**config.mk**
```make
export PLATFORM = ihp-sg13g2
export DESIGN_NAME = snake_cmd
export DESIGN_NICKNAME = d
export VERILOG_FILES = /design/src/rtl/snake_cmd_pkg.sv /design/src/rtl/cmd_fifo.sv /design/src/rtl/snake_cmd.sv
export SDC_FILE = /design/constraint.sdc
export NUM_CORES = 1
export LEC_CHECK = 0
export BUFFER_PORTS_ARGS = -buffer_cell sg13g2_buf_2
export CAP_MARGIN = 5
export CORE_ASPECT_RATIO = 0.5
export CORE_UTILIZATION = 40
export DETAILED_ROUTE_END_ITERATION = 8
export GPL_ROUTABILITY_DRIVEN = 0
export PLACE_DENSITY = 0.67
export SKIP_LAST_GASP = 1
export SLEW_MARGIN = 20
export SYNTH_ARGS = -nofsm -noshare
export SYNTH_HDL_FRONTEND = slang
export SYNTH_SLANG_ARGS = --single-unit
export TNS_END_PERCENT = 5
```
**constraint.sdc**
```tcl
create_clock -name clk -period 1.6 [get_ports clk]
set_input_delay 0.16 -clock clk [delete_from_list [all_inputs] [get_ports clk]]
set_output_delay 0.16 -clock clk [all_outputs]
set_load 0.02 [all_outputs]
```
**src/rtl/snake_cmd_pkg.sv**
```systemverilog
// rtl/snake_cmd_pkg.sv - shared command, heading and state codes for the snake command stage
package snake_cmd_pkg;

  localparam logic [3:0] CMD_UP      = 4'h1;
  localparam logic [3:0] CMD_RIGHT   = 4'h2;
  localparam logic [3:0] CMD_DOWN    = 4'h3;
  localparam logic [3:0] CMD_LEFT    = 4'h4;
  localparam logic [3:0] CMD_PAUSE   = 4'h8;
  localparam logic [3:0] CMD_RESTART = 4'h9;

  // Heading codes are also used by the snake engine.
  localparam logic [1:0] DIR_UP    = 2'b00;
  localparam logic [1:0] DIR_RIGHT = 2'b01;
  localparam logic [1:0] DIR_DOWN  = 2'b10;
  localparam logic [1:0] DIR_LEFT  = 2'b11;

  typedef enum logic {
    RUN    = 1'b0,
    PAUSED = 1'b1
  } state_e;

  // Opposite headings differ only in the top bit with this encoding.
  function automatic logic is_reversal(input logic [1:0] a, input logic [1:0] b);
    return (a ^ b) == 2'b10;
  endfunction

endpackage

```
**src/rtl/cmd_fifo.sv**
```systemverilog
// rtl/cmd_fifo.sv - first-word fall-through synchronous FIFO with flush
module cmd_fifo #(
  parameter int WIDTH = 2,
  parameter int DEPTH = 4
) (
  input  logic             clk,
  input  logic             rst_n,
  input  logic             push,
  input  logic             pop,
  input  logic             flush,
  input  logic [WIDTH-1:0] din,
  output logic [WIDTH-1:0] dout,
  output logic             full,
  output logic             empty
);

  localparam int AW = $clog2(DEPTH);

  logic [AW:0]      wr_ptr_q, wr_ptr_d, rd_ptr_q, rd_ptr_d;
  logic [WIDTH-1:0] mem_q [DEPTH];
  logic [WIDTH-1:0] mem_d [DEPTH];
  logic             do_pop, do_push;

  // Extra pointer bit separates full from empty when the indices match.
  assign empty = (wr_ptr_q == rd_ptr_q);
  assign full  = (wr_ptr_q[AW] != rd_ptr_q[AW]) && (wr_ptr_q[AW-1:0] == rd_ptr_q[AW-1:0]);
  assign dout  = mem_q[rd_ptr_q[AW-1:0]];

  assign do_pop  = pop && !empty;
  assign do_push = push && (!full || do_pop);

  always_comb begin
    mem_d    = mem_q;
    wr_ptr_d = wr_ptr_q;
    rd_ptr_d = rd_ptr_q;
    if (flush) begin
      wr_ptr_d = '0;
      rd_ptr_d = '0;
    end else begin
      if (do_push) begin
        mem_d[wr_ptr_q[AW-1:0]] = din;
        wr_ptr_d                = wr_ptr_q + 1'b1;
      end
      if (do_pop) begin
        rd_ptr_d = rd_ptr_q + 1'b1;
      end
    end
  end

  always_ff @(posedge clk or negedge rst_n) begin
    if (!rst_n) begin
      wr_ptr_q <= '0;
      rd_ptr_q <= '0;
      for (int i = 0; i < DEPTH; i++) begin
        mem_q[i] <= '0;
      end
    end else begin
      wr_ptr_q <= wr_ptr_d;
      rd_ptr_q <= rd_ptr_d;
      mem_q    <= mem_d;
    end
  end

endmodule

```
**src/rtl/snake_cmd.sv**
```systemverilog
// rtl/snake_cmd.sv - decodes board writes into heading, step, pause and restart for the snake engine
module snake_cmd
  import snake_cmd_pkg::*;
#(
  parameter int FIFO_DEPTH = 4,
  parameter int TICK_DIV   = 25_000_000
) (
  input  logic       clk,
  input  logic       rst_n,
  input  logic [3:0] board_data,
  input  logic       board_wr,
  output logic [1:0] dir,
  output logic       step,
  output logic       restart,
  output logic       paused,
  output logic [7:0] drop_cnt
);

  localparam int            CW      = $clog2(TICK_DIV);
  localparam logic [CW-1:0] CNT_MAX = CW'(TICK_DIV - 1);

  state_e        state_q, state_d;
  logic [CW-1:0] cnt_q, cnt_d;
  logic [1:0]    dir_q, dir_d;
  logic          step_q, step_d;
  logic          restart_q, restart_d;
  logic [7:0]    drop_q, drop_d;

  logic       cmd_dir, cmd_pause, cmd_restart;
  logic [1:0] cmd_heading;
  logic       tick, fifo_push, fifo_pop, fifo_full, fifo_empty;
  logic [1:0] fifo_dout;

  always_comb begin
    cmd_dir     = 1'b0;
    cmd_pause   = 1'b0;
    cmd_restart = 1'b0;
    cmd_heading = DIR_UP;
    if (board_wr) begin
      case (board_data)
        CMD_UP:      begin cmd_dir = 1'b1; cmd_heading = DIR_UP;    end
        CMD_RIGHT:   begin cmd_dir = 1'b1; cmd_heading = DIR_RIGHT; end
        CMD_DOWN:    begin cmd_dir = 1'b1; cmd_heading = DIR_DOWN;  end
        CMD_LEFT:    begin cmd_dir = 1'b1; cmd_heading = DIR_LEFT;  end
        CMD_PAUSE:   cmd_pause   = 1'b1;
        CMD_RESTART: cmd_restart = 1'b1;
        default:     ;
      endcase
    end
  end

  // Restart pre-empts the tick, so a restart on the wrap cycle neither steps nor pops.
  assign tick      = (state_q == RUN) && (cnt_q == CNT_MAX) && !cmd_restart;
  assign fifo_pop  = tick && !fifo_empty;
  assign fifo_push = cmd_dir && (!fifo_full || fifo_pop);

  cmd_fifo #(
    .WIDTH (2),
    .DEPTH (FIFO_DEPTH)
  ) u_fifo (
    .clk   (clk),
    .rst_n (rst_n),
    .push  (fifo_push),
    .pop   (fifo_pop),
    .flush (cmd_restart),
    .din   (cmd_heading),
    .dout  (fifo_dout),
    .full  (fifo_full),
    .empty (fifo_empty)
  );

  always_comb begin
    state_d   = state_q;
    cnt_d     = cnt_q;
    dir_d     = dir_q;
    drop_d    = drop_q;
    step_d    = tick;
    restart_d = cmd_restart;
    if (cmd_restart) begin
      state_d = RUN;
      cnt_d   = '0;
      dir_d   = DIR_RIGHT;
    end else begin
      if (state_q == RUN) begin
        cnt_d = tick ? '0 : cnt_q + 1'b1;
      end
      if (fifo_pop && !is_reversal(fifo_dout, dir_q)) begin
        dir_d = fifo_dout;
      end
      if (cmd_pause) begin
        state_d = (state_q == RUN) ? PAUSED : RUN;
      end
      if (cmd_dir && !fifo_push && drop_q != 8'hFF) begin
        drop_d = drop_q + 8'd1;
      end
    end
  end

  always_ff @(posedge clk or negedge rst_n) begin
    if (!rst_n) begin
      state_q   <= RUN;
      cnt_q     <= '0;
      dir_q     <= DIR_RIGHT;
      step_q    <= 1'b0;
      restart_q <= 1'b0;
      drop_q    <= 8'd0;
    end else begin
      state_q   <= state_d;
      cnt_q     <= cnt_d;
      dir_q     <= dir_d;
      step_q    <= step_d;
      restart_q <= restart_d;
      drop_q    <= drop_d;
    end
  end

  assign dir      = dir_q;
  assign step     = step_q;
  assign restart  = restart_q;
  assign paused   = (state_q == PAUSED);
  assign drop_cnt = drop_q;

endmodule
```
==> results of run 1 <==
-- area by class of cell --
cell class / count / area (µm²) / area share [%]
Multi-Input combinational cell: 232 / 2564 / 43.79
Sequential cell: 52 / 2547 / 43.51
Timing Repair Buffer: 51 / 428.2 / 7.313
Clock buffer: 9 / 212.3 / 3.626
Inverter: 15 / 81.65 / 1.394
Clock inverter: 4 / 21.77 / 0.3719
-- worst max-delay path: stages, from the launching register on --
cell and delay [ns]:
sg13g2_dfrbpq_1 0.23, sg13g2_nand4_1 0.18, sg13g2_or2_2 0.20, sg13g2_or4_2 0.34, sg13g2_a21oi_1 0.16, sg13g2_mux2_1 0.19
-- layer usage --
layer | vias to the layer above | share of wire, %
Metal5 | - | 0
Metal4 | 0 | 2.8
Metal3 | 61 | 44
Metal2 | 1043 | 53
Metal1 | 1253 | -
-- power breakdown --
| group | switching [µW] | internal [µW] |
|---|---|---|
| sequential | 138 | 2060 |
| clock | 304 | 421 |
| combinational | 263 | 226 |
| total | 705 | 2710 |
-- cell families after synthesis --
logic type | count (synthesis)
compound gates | 32
xor+xnor | 23
buf+inv | 31
flops | 52
mux | 18
simple gates | 159
-- path summary, 6_finish.rpt --
check | startpoint | end | depth (start not counted)
worst max-delay path | cnt_q[16]$_DFFE_PN0P_ | u_fifo.mem_q[6]$_DFFE_PN0P_ | 5
worst min-delay path | rst_n | drop_cnt[3]$_DFFE_PN0P_ | 1
worst max register to register | cnt_q[16]$_DFFE_PN0P_ | u_fifo.mem_q[6]$_DFFE_PN0P_ | 5
worst min register to register | drop_cnt[2]$_DFFE_PN0P_ | drop_cnt[2]$_DFFE_PN0P_ | 1
max in group asynchronous | rst_n | u_fifo.mem_q[1]$_DFFE_PN0P_ | 3
min in group clk | board_data[0] | paused$_DFFE_PN0P_ | 3
-- state kept, by name, indices dropped and copies added, names as in the netlist --
register	flops
cnt_q	25
drop_cnt	8
step	1
dir	2
u_fifo.rd_ptr_q	3
u_fifo.wr_ptr_q	3
restart	1
paused	1
u_fifo.mem_q	8
-- per-stage QoR --
step / std cells / util, %
after detailed placement: 349 / 43.32
final: 363 / 45.20
after global placement: 349 / 43.32
after global routing: 363 / 45.20
after CTS: 362 / 45.13
after floorplan: 315 / -
-- cells in the mapped netlist --
cell | number | area (µm²)
sg13g2_and3_1 | 6 | 76.20
sg13g2_dfrbpq_1 | 52 | 2547
sg13g2_nor2b_2 | 1 | 12.70
sg13g2_buf_2 | 2 | 18.14
sg13g2_nand2_2 | 1 | 10.89
sg13g2_or3_1 | 3 | 38.10
sg13g2_a21oi_2 | 3 | 43.55
sg13g2_nor2b_1 | 5 | 45.36
sg13g2_and4_1 | 6 | 87.09
sg13g2_nand2_1 | 24 | 174.2
sg13g2_o21ai_1 | 15 | 136.1
sg13g2_nand2b_1 | 7 | 63.50
sg13g2_inv_1 | 15 | 81.65
sg13g2_buf_1 | 10 | 72.58
sg13g2_mux2_1 | 16 | 290.3
sg13g2_nor3_2 | 1 | 16.33
sg13g2_nor3_1 | 14 | 127.0
sg13g2_xnor2_1 | 16 | 232.2
sg13g2_buf_8 | 2 | 47.17
sg13g2_or4_2 | 1 | 16.33
sg13g2_or4_1 | 3 | 43.55
sg13g2_a22oi_1 | 1 | 10.85
sg13g2_nand3b_1 | 2 | 25.40
sg13g2_a21o_1 | 1 | 12.70
sg13g2_or2_1 | 4 | 36.29
sg13g2_xor2_1 | 7 | 101.6
sg13g2_nand4_1 | 18 | 196.0
sg13g2_a21oi_1 | 11 | 99.79
sg13g2_or2_2 | 1 | 10.89
sg13g2_a221oi_1 | 1 | 14.52
sg13g2_nor4_2 | 3 | 65.32
sg13g2_nor2_1 | 26 | 188.7
sg13g2_nand3_1 | 18 | 163.3
sg13g2_mux4_1 | 2 | 76.20
sg13g2_and2_1 | 8 | 72.58
sg13g2_nor4_1 | 7 | 76.20
sg13g2_buf_4 | 2 | 29.03
==> metrics.yaml, run 1 <==
hold_violations: 0
numPortBuffers: 19
grt_antenna_before_repair: 0
grt_most_used_layer: "Metal2"
globalRoutemetal2Util_pct: 14.15
smallest_setup_slack_after_layout_ns: 0.1650
power.ir.vdd_worst_uv: 7841
postCtsSetupBuffers: 0
wire_per_inst_um: 24.40
postCtsHoldBufs: 0
core_mm2: 0.01295
final.hold.worst_slack_ns: 0.1975
drtAntennaViolNets: 0
finalInstanceArea_mm2: 0.005855
run_status: "completed"
drive_above_1_share_pct: 12.12
post_cts_resized: 0
synth_cells: 315
place_worst_setup_slack_ns: 0.1617
number_of_register_bits_inferred_by_synthesis: 52
data_required_time_of_the_worst_path_ns: 1.65
synthToLayoutAreaGrowth_pct: 9.242
drv_slew: 0
ios: 20
grt-ovfl-total: 0
power-per-cell-area_mw_per_mm2: 583.7
start_kind: "flip-flop"
layout_common_cells: "52 x sg13g2_dfrbpq_1, 27 x sg13g2_buf_1, 26 x sg13g2_nor2_1, 24 x sg13g2_nand2_1, 23 x sg13g2_buf_2"
fin_setup_tns_ns: 0
clock_network_latency_to_the_later_pin_of_the_worst_skew_pair_ns: 0.18
n_tap_cell: 0
drt_first_iter_violations: 153
grt_max_degree: 9
via_count_of_the_first_global_routing_pass: 2352
nFillCells: 788
route.detailed.drc: 0
syn_area_per_cell_um2: 17.02
ctsRootBufferMaster: "sg13g2_buf_8"
post_synth_instance_area_mm2: 0.005360
grt_usage_pct: 5.433
synth-warning-count: 1
setup_violations: 0
grt_first_pass_wirelength_um: 14880
diode_insertion_count_for_antenna_repair: 0
clock_tree.buffer_depth: 2
postRouteWirelength_um: 8858
post_synth_xor_area_fraction_pct: 6.229
finalPower_uw: 3417
synth_comb_area_leader: "simple AND/OR/NAND/NOR gates"
syn_nets: 322
mux_cell_area_share_after_synthesis_pct: 6.838
compound_gate_portion_of_the_synthesized_area_pct: 5.924
dieHeight_um: 116.9
commonest_non_fill_non_tap_cell_in_the_layout: "sg13g2_dfrbpq_1"
r2r_setup_slack_ns: 0.16
synth-simple-area-share_pct: 28.84
leakagePower_uw: 0.4665
vias: 2357
clock_sinks: 52
min_period_ns: 1.435
fp.dieArea_mm2: 0.02322
cts_tree: "built"
detailedPlacementHpwl_um: 6966
cp_max_fo: 6
detail_route.first_pass.iterations: 4
tritoncts.num_buffers: 9
synth.yosys.seq_area_share_pct: 47.53
achievable-frequency_ghz: 0.6968
post_synth_num_cell_types: 37
critPathKind: "reg2reg"
crit_path_end_kind: "flip-flop"
cap_violations: 0
wl_metal2_um: 4735
routed_via_density: 6.493
hold_class: "in2async"
floorplan.initialDensity_pct: 41.37
place_area_mm2: 0.005612
post-route-period-util_pct: 89.69
die_width_um: 198.7
metal3RoutedLength_um: 3874
slew_headroom_pct: 86.46
grt_util_metal3_pct: 8.228
clkTransAtPathRegs_ns: 0.03
worstPathArrival_ns: 1.49
htree_num_levels: 3
finalNetCount: 368
max_fanout_violation_count: 0
placementRows: 21
worstMarginPinSlew_ns: 0.3394
fin_skew_ns: 0.005133
wl_metal4_um: 248
grt_use_metal4_pct: 0
rsz0062_at_grt: "false"
Note: power is estimated with default switching activity, not from simulation.
==> run 2, diff against run 1 <==
clock period = 1.7 ns   (was 1.6 ns; I/O delays follow)
==> run 2 against run 1 <==
Against the previous run:
- clock power decreased by 4.4%
- design area decreased by 0.74%
- die area unchanged
- combinational power fell by 5.5%
- clock-buffer cell count unchanged
- utilization down 0.34 points
- cell count down 1.1%
- global-route usage barely moved
- sequential cell count unchanged
- critical path type unchanged
- highest routed layer unchanged
==> metrics.yaml, run 2 (same netlist as run 1, synthesis figures left out) <==
place_area_mm2: 0.005563  # -0.87%
grt_usage_pct: 5.386  # -0.046 points
clock_tree.buffer_depth: 2  # unchanged
largest_register_ffs: 25  # unchanged
hold_violations: 0  # unchanged
setup_violations: 0  # unchanged
worstMarginPinSlew_ns: 0.3327  # -0.006768 ns
post-route-period-util_pct: 92.83  # +3.1 points
finalInstanceArea_mm2: 0.005812  # -0.74%
grt_antenna_before_repair: 0  # unchanged
rsz0062_at_grt: "true"
route.detailed.drc: 0  # unchanged
clock_network_latency_to_the_later_pin_of_the_worst_skew_pair_ns: 0.17  # about the same
power.ir.vdd_worst_uv: 6195  # -21%
data_required_time_of_the_worst_path_ns: 1.74  # +0.09 ns
clock_sinks: 52  # unchanged
dpl.cell_count: 345  # -1.1%
max_fanout_violation_count: 0  # unchanged
htree_num_levels: 3  # unchanged
placementRows: 21  # unchanged
start_kind: "flip-flop"
diode_insertion_count_for_antenna_repair: 0  # unchanged
worst_r2r_path_depth: 6  # +1
slew_headroom_pct: 86.73  # +0.27 points
commonest_non_fill_non_tap_cell_in_the_layout: "sg13g2_dfrbpq_1"
crit-reg2reg-capture: "cnt_q[23]$_DFFE_PN0P_"
grt_max_degree: 9  # unchanged
top_register: "cnt_q"
fp.dieArea_mm2: 0.02322  # unchanged
ff_latch_area_mm2: 0.002547  # unchanged
fin_skew_ns: 0.002102  # -0.003030 ns
crit_path_end_kind: "flip-flop"
multi_input_comb_area_mm2: 0.002564  # unchanged
finalPower_uw: 3229  # -5.5%
cp_max_fo: 6  # unchanged
synthToLayoutAreaGrowth_pct: 8.429
ctsRootBufferMaster: "sg13g2_buf_8"
worstReg2RegStart: "cnt_q[3]$_DFFE_PN0P_"
tritoncts.num_buffers: 9  # unchanged
grt_first_pass_wirelength_um: 15030  # +1.0%
dieHeight_um: 116.9  # unchanged
core_mm2: 0.01295  # unchanged
critPathKind: "reg2reg"
final_cells: 359  # -1.1%
drive_above_1_share_pct: 11.42  # -0.70 points
r2r_setup_slack_ns: 0.12  # -0.04 ns
clkTransAtPathRegs_ns: 0.03  # about the same
detail_route.first_pass.iterations: 4  # unchanged
achievable-frequency_ghz: 0.6337  # -9.1%
drtAntennaViolNets: 0  # unchanged
place_worst_setup_slack_ns: 0.06462  # -0.09706 ns
worstPathArrival_ns: 1.62  # +0.13 ns
hold_class: "in2async"
n_tap_cell: 0  # unchanged
floorplan.initialDensity_pct: 41.37  # unchanged
grt-ovfl-total: 0  # unchanged
nFillCells: 763  # -3.2%
drv_slew: 0  # unchanged
routed_via_density: 6.649  # +2.4%
layout_common_cells: "52 x sg13g2_dfrbpq_1, 26 x sg13g2_nor2_1, 26 x sg13g2_buf_1, 24 x sg13g2_nand2_1, 20 x sg13g2_buf_2"
postCtsHoldBufs: 0  # unchanged
finalNetCount: 364  # -1.1%
vias: 2387  # +1.3%
cts_tree: "built"
min_period_ns: 1.578  # +0.1431 ns
power-per-cell-area_mw_per_mm2: 555.7  # -4.8%
numPortBuffers: 19  # unchanged
cap_violations: 0  # unchanged
wire_per_inst_um: 24.89  # +2.0%
smallest_setup_slack_after_layout_ns: 0.1219  # -0.04309 ns
postRouteWirelength_um: 8937  # +0.89%
detailedPlacementHpwl_um: 6698  # -3.8%
run_status: "completed"
via_count_of_the_first_global_routing_pass: 2464  # +4.8%
drt_first_iter_violations: 141  # -7.8%
ios: 20  # unchanged
leakagePower_uw: 0.4752  # +1.9%
die_width_um: 198.7  # unchanged
fin_setup_tns_ns: 0  # unchanged
## run 2: changes by cell type in the layout (fill, tap and decap cells not counted), sizes merged
cell,previous run,this run
buf,60,56
## run 2: cell type report
cell class / instances / area share [%]
inverter: 15 / 1.405
clock inverter: 4 / 0.3746
multi-input combinational: 232 / 44.11
sequential: 52 / 43.83
clock buffer: 9 / 3.653
timing repair buffer: 47 / 6.619
## run 2: critical path, cell delays in order (launching register included)
cell and delay [ns]:
sg13g2_dfrbpq_1 0.22, sg13g2_nand4_1 0.26, sg13g2_buf_1 0.15, sg13g2_or4_1 0.30
sg13g2_nor4_1 0.32, sg13g2_nand3b_1 0.14, sg13g2_o21ai_1 0.05
## run 2: how the worst max path moves through the flow
stage / startpoint / end / slack, ns
6_report: cnt_q[3]$_DFFE_PN0P_ / cnt_q[23]$_DFFE_PN0P_ / 0.12
5_1_grt: cnt_q[16]$_DFFE_PN0P_ / u_fifo.mem_q[6]$_DFFE_PN0P_ / -0.001
4_1_cts: cnt_q[16]$_DFFE_PN0P_ / cnt_q[14]$_DFFE_PN0P_ / 0.05
3_5_place_dp: cnt_q[16]$_DFFE_PN0P_ / cnt_q[14]$_DFFE_PN0P_ / 0.06
3_3_place_gp: cnt_q[16]$_DFFE_PN0P_ / cnt_q[12]$_DFFE_PN0P_ / 0.12
2_1_floorplan: cnt_q[16]$_DFFE_PN0P_ / u_fifo.mem_q[3]$_DFFE_PN0P_ / 0.34
## run 2: power by group
part	internal, µW	switching, µW
clock	397	296
sequential	1940	132
combinational	211	251
total	2550	679
## run 2: what timing repair did
action	in CTS	in global routing
setup endpoints to repair	0	13
gates resized for setup	0	0
setup buffers	0	1
## run 2: stage by stage
stage / utilization [%] / hold slack (ns)
after floorplan: - / 0.2670
after global placement: 42.94 / 0.2830
after detailed placement: 42.94 / 0.2850
after CTS: 44.75 / 0.2184
after global routing: 44.86 / 0.2171
final: 44.86 / 0.2238
## run 2: routing by layer
metal   up-vias  wire, µm  part of all wire [%]  GRT usage, %
Metal1     1246         -                     -             -
Metal2     1107      4650                    52         13.21
Metal3       34      4162                    47         8.794
Metal4        0       123                   1.4             0
Metal5        -         0                     0             0
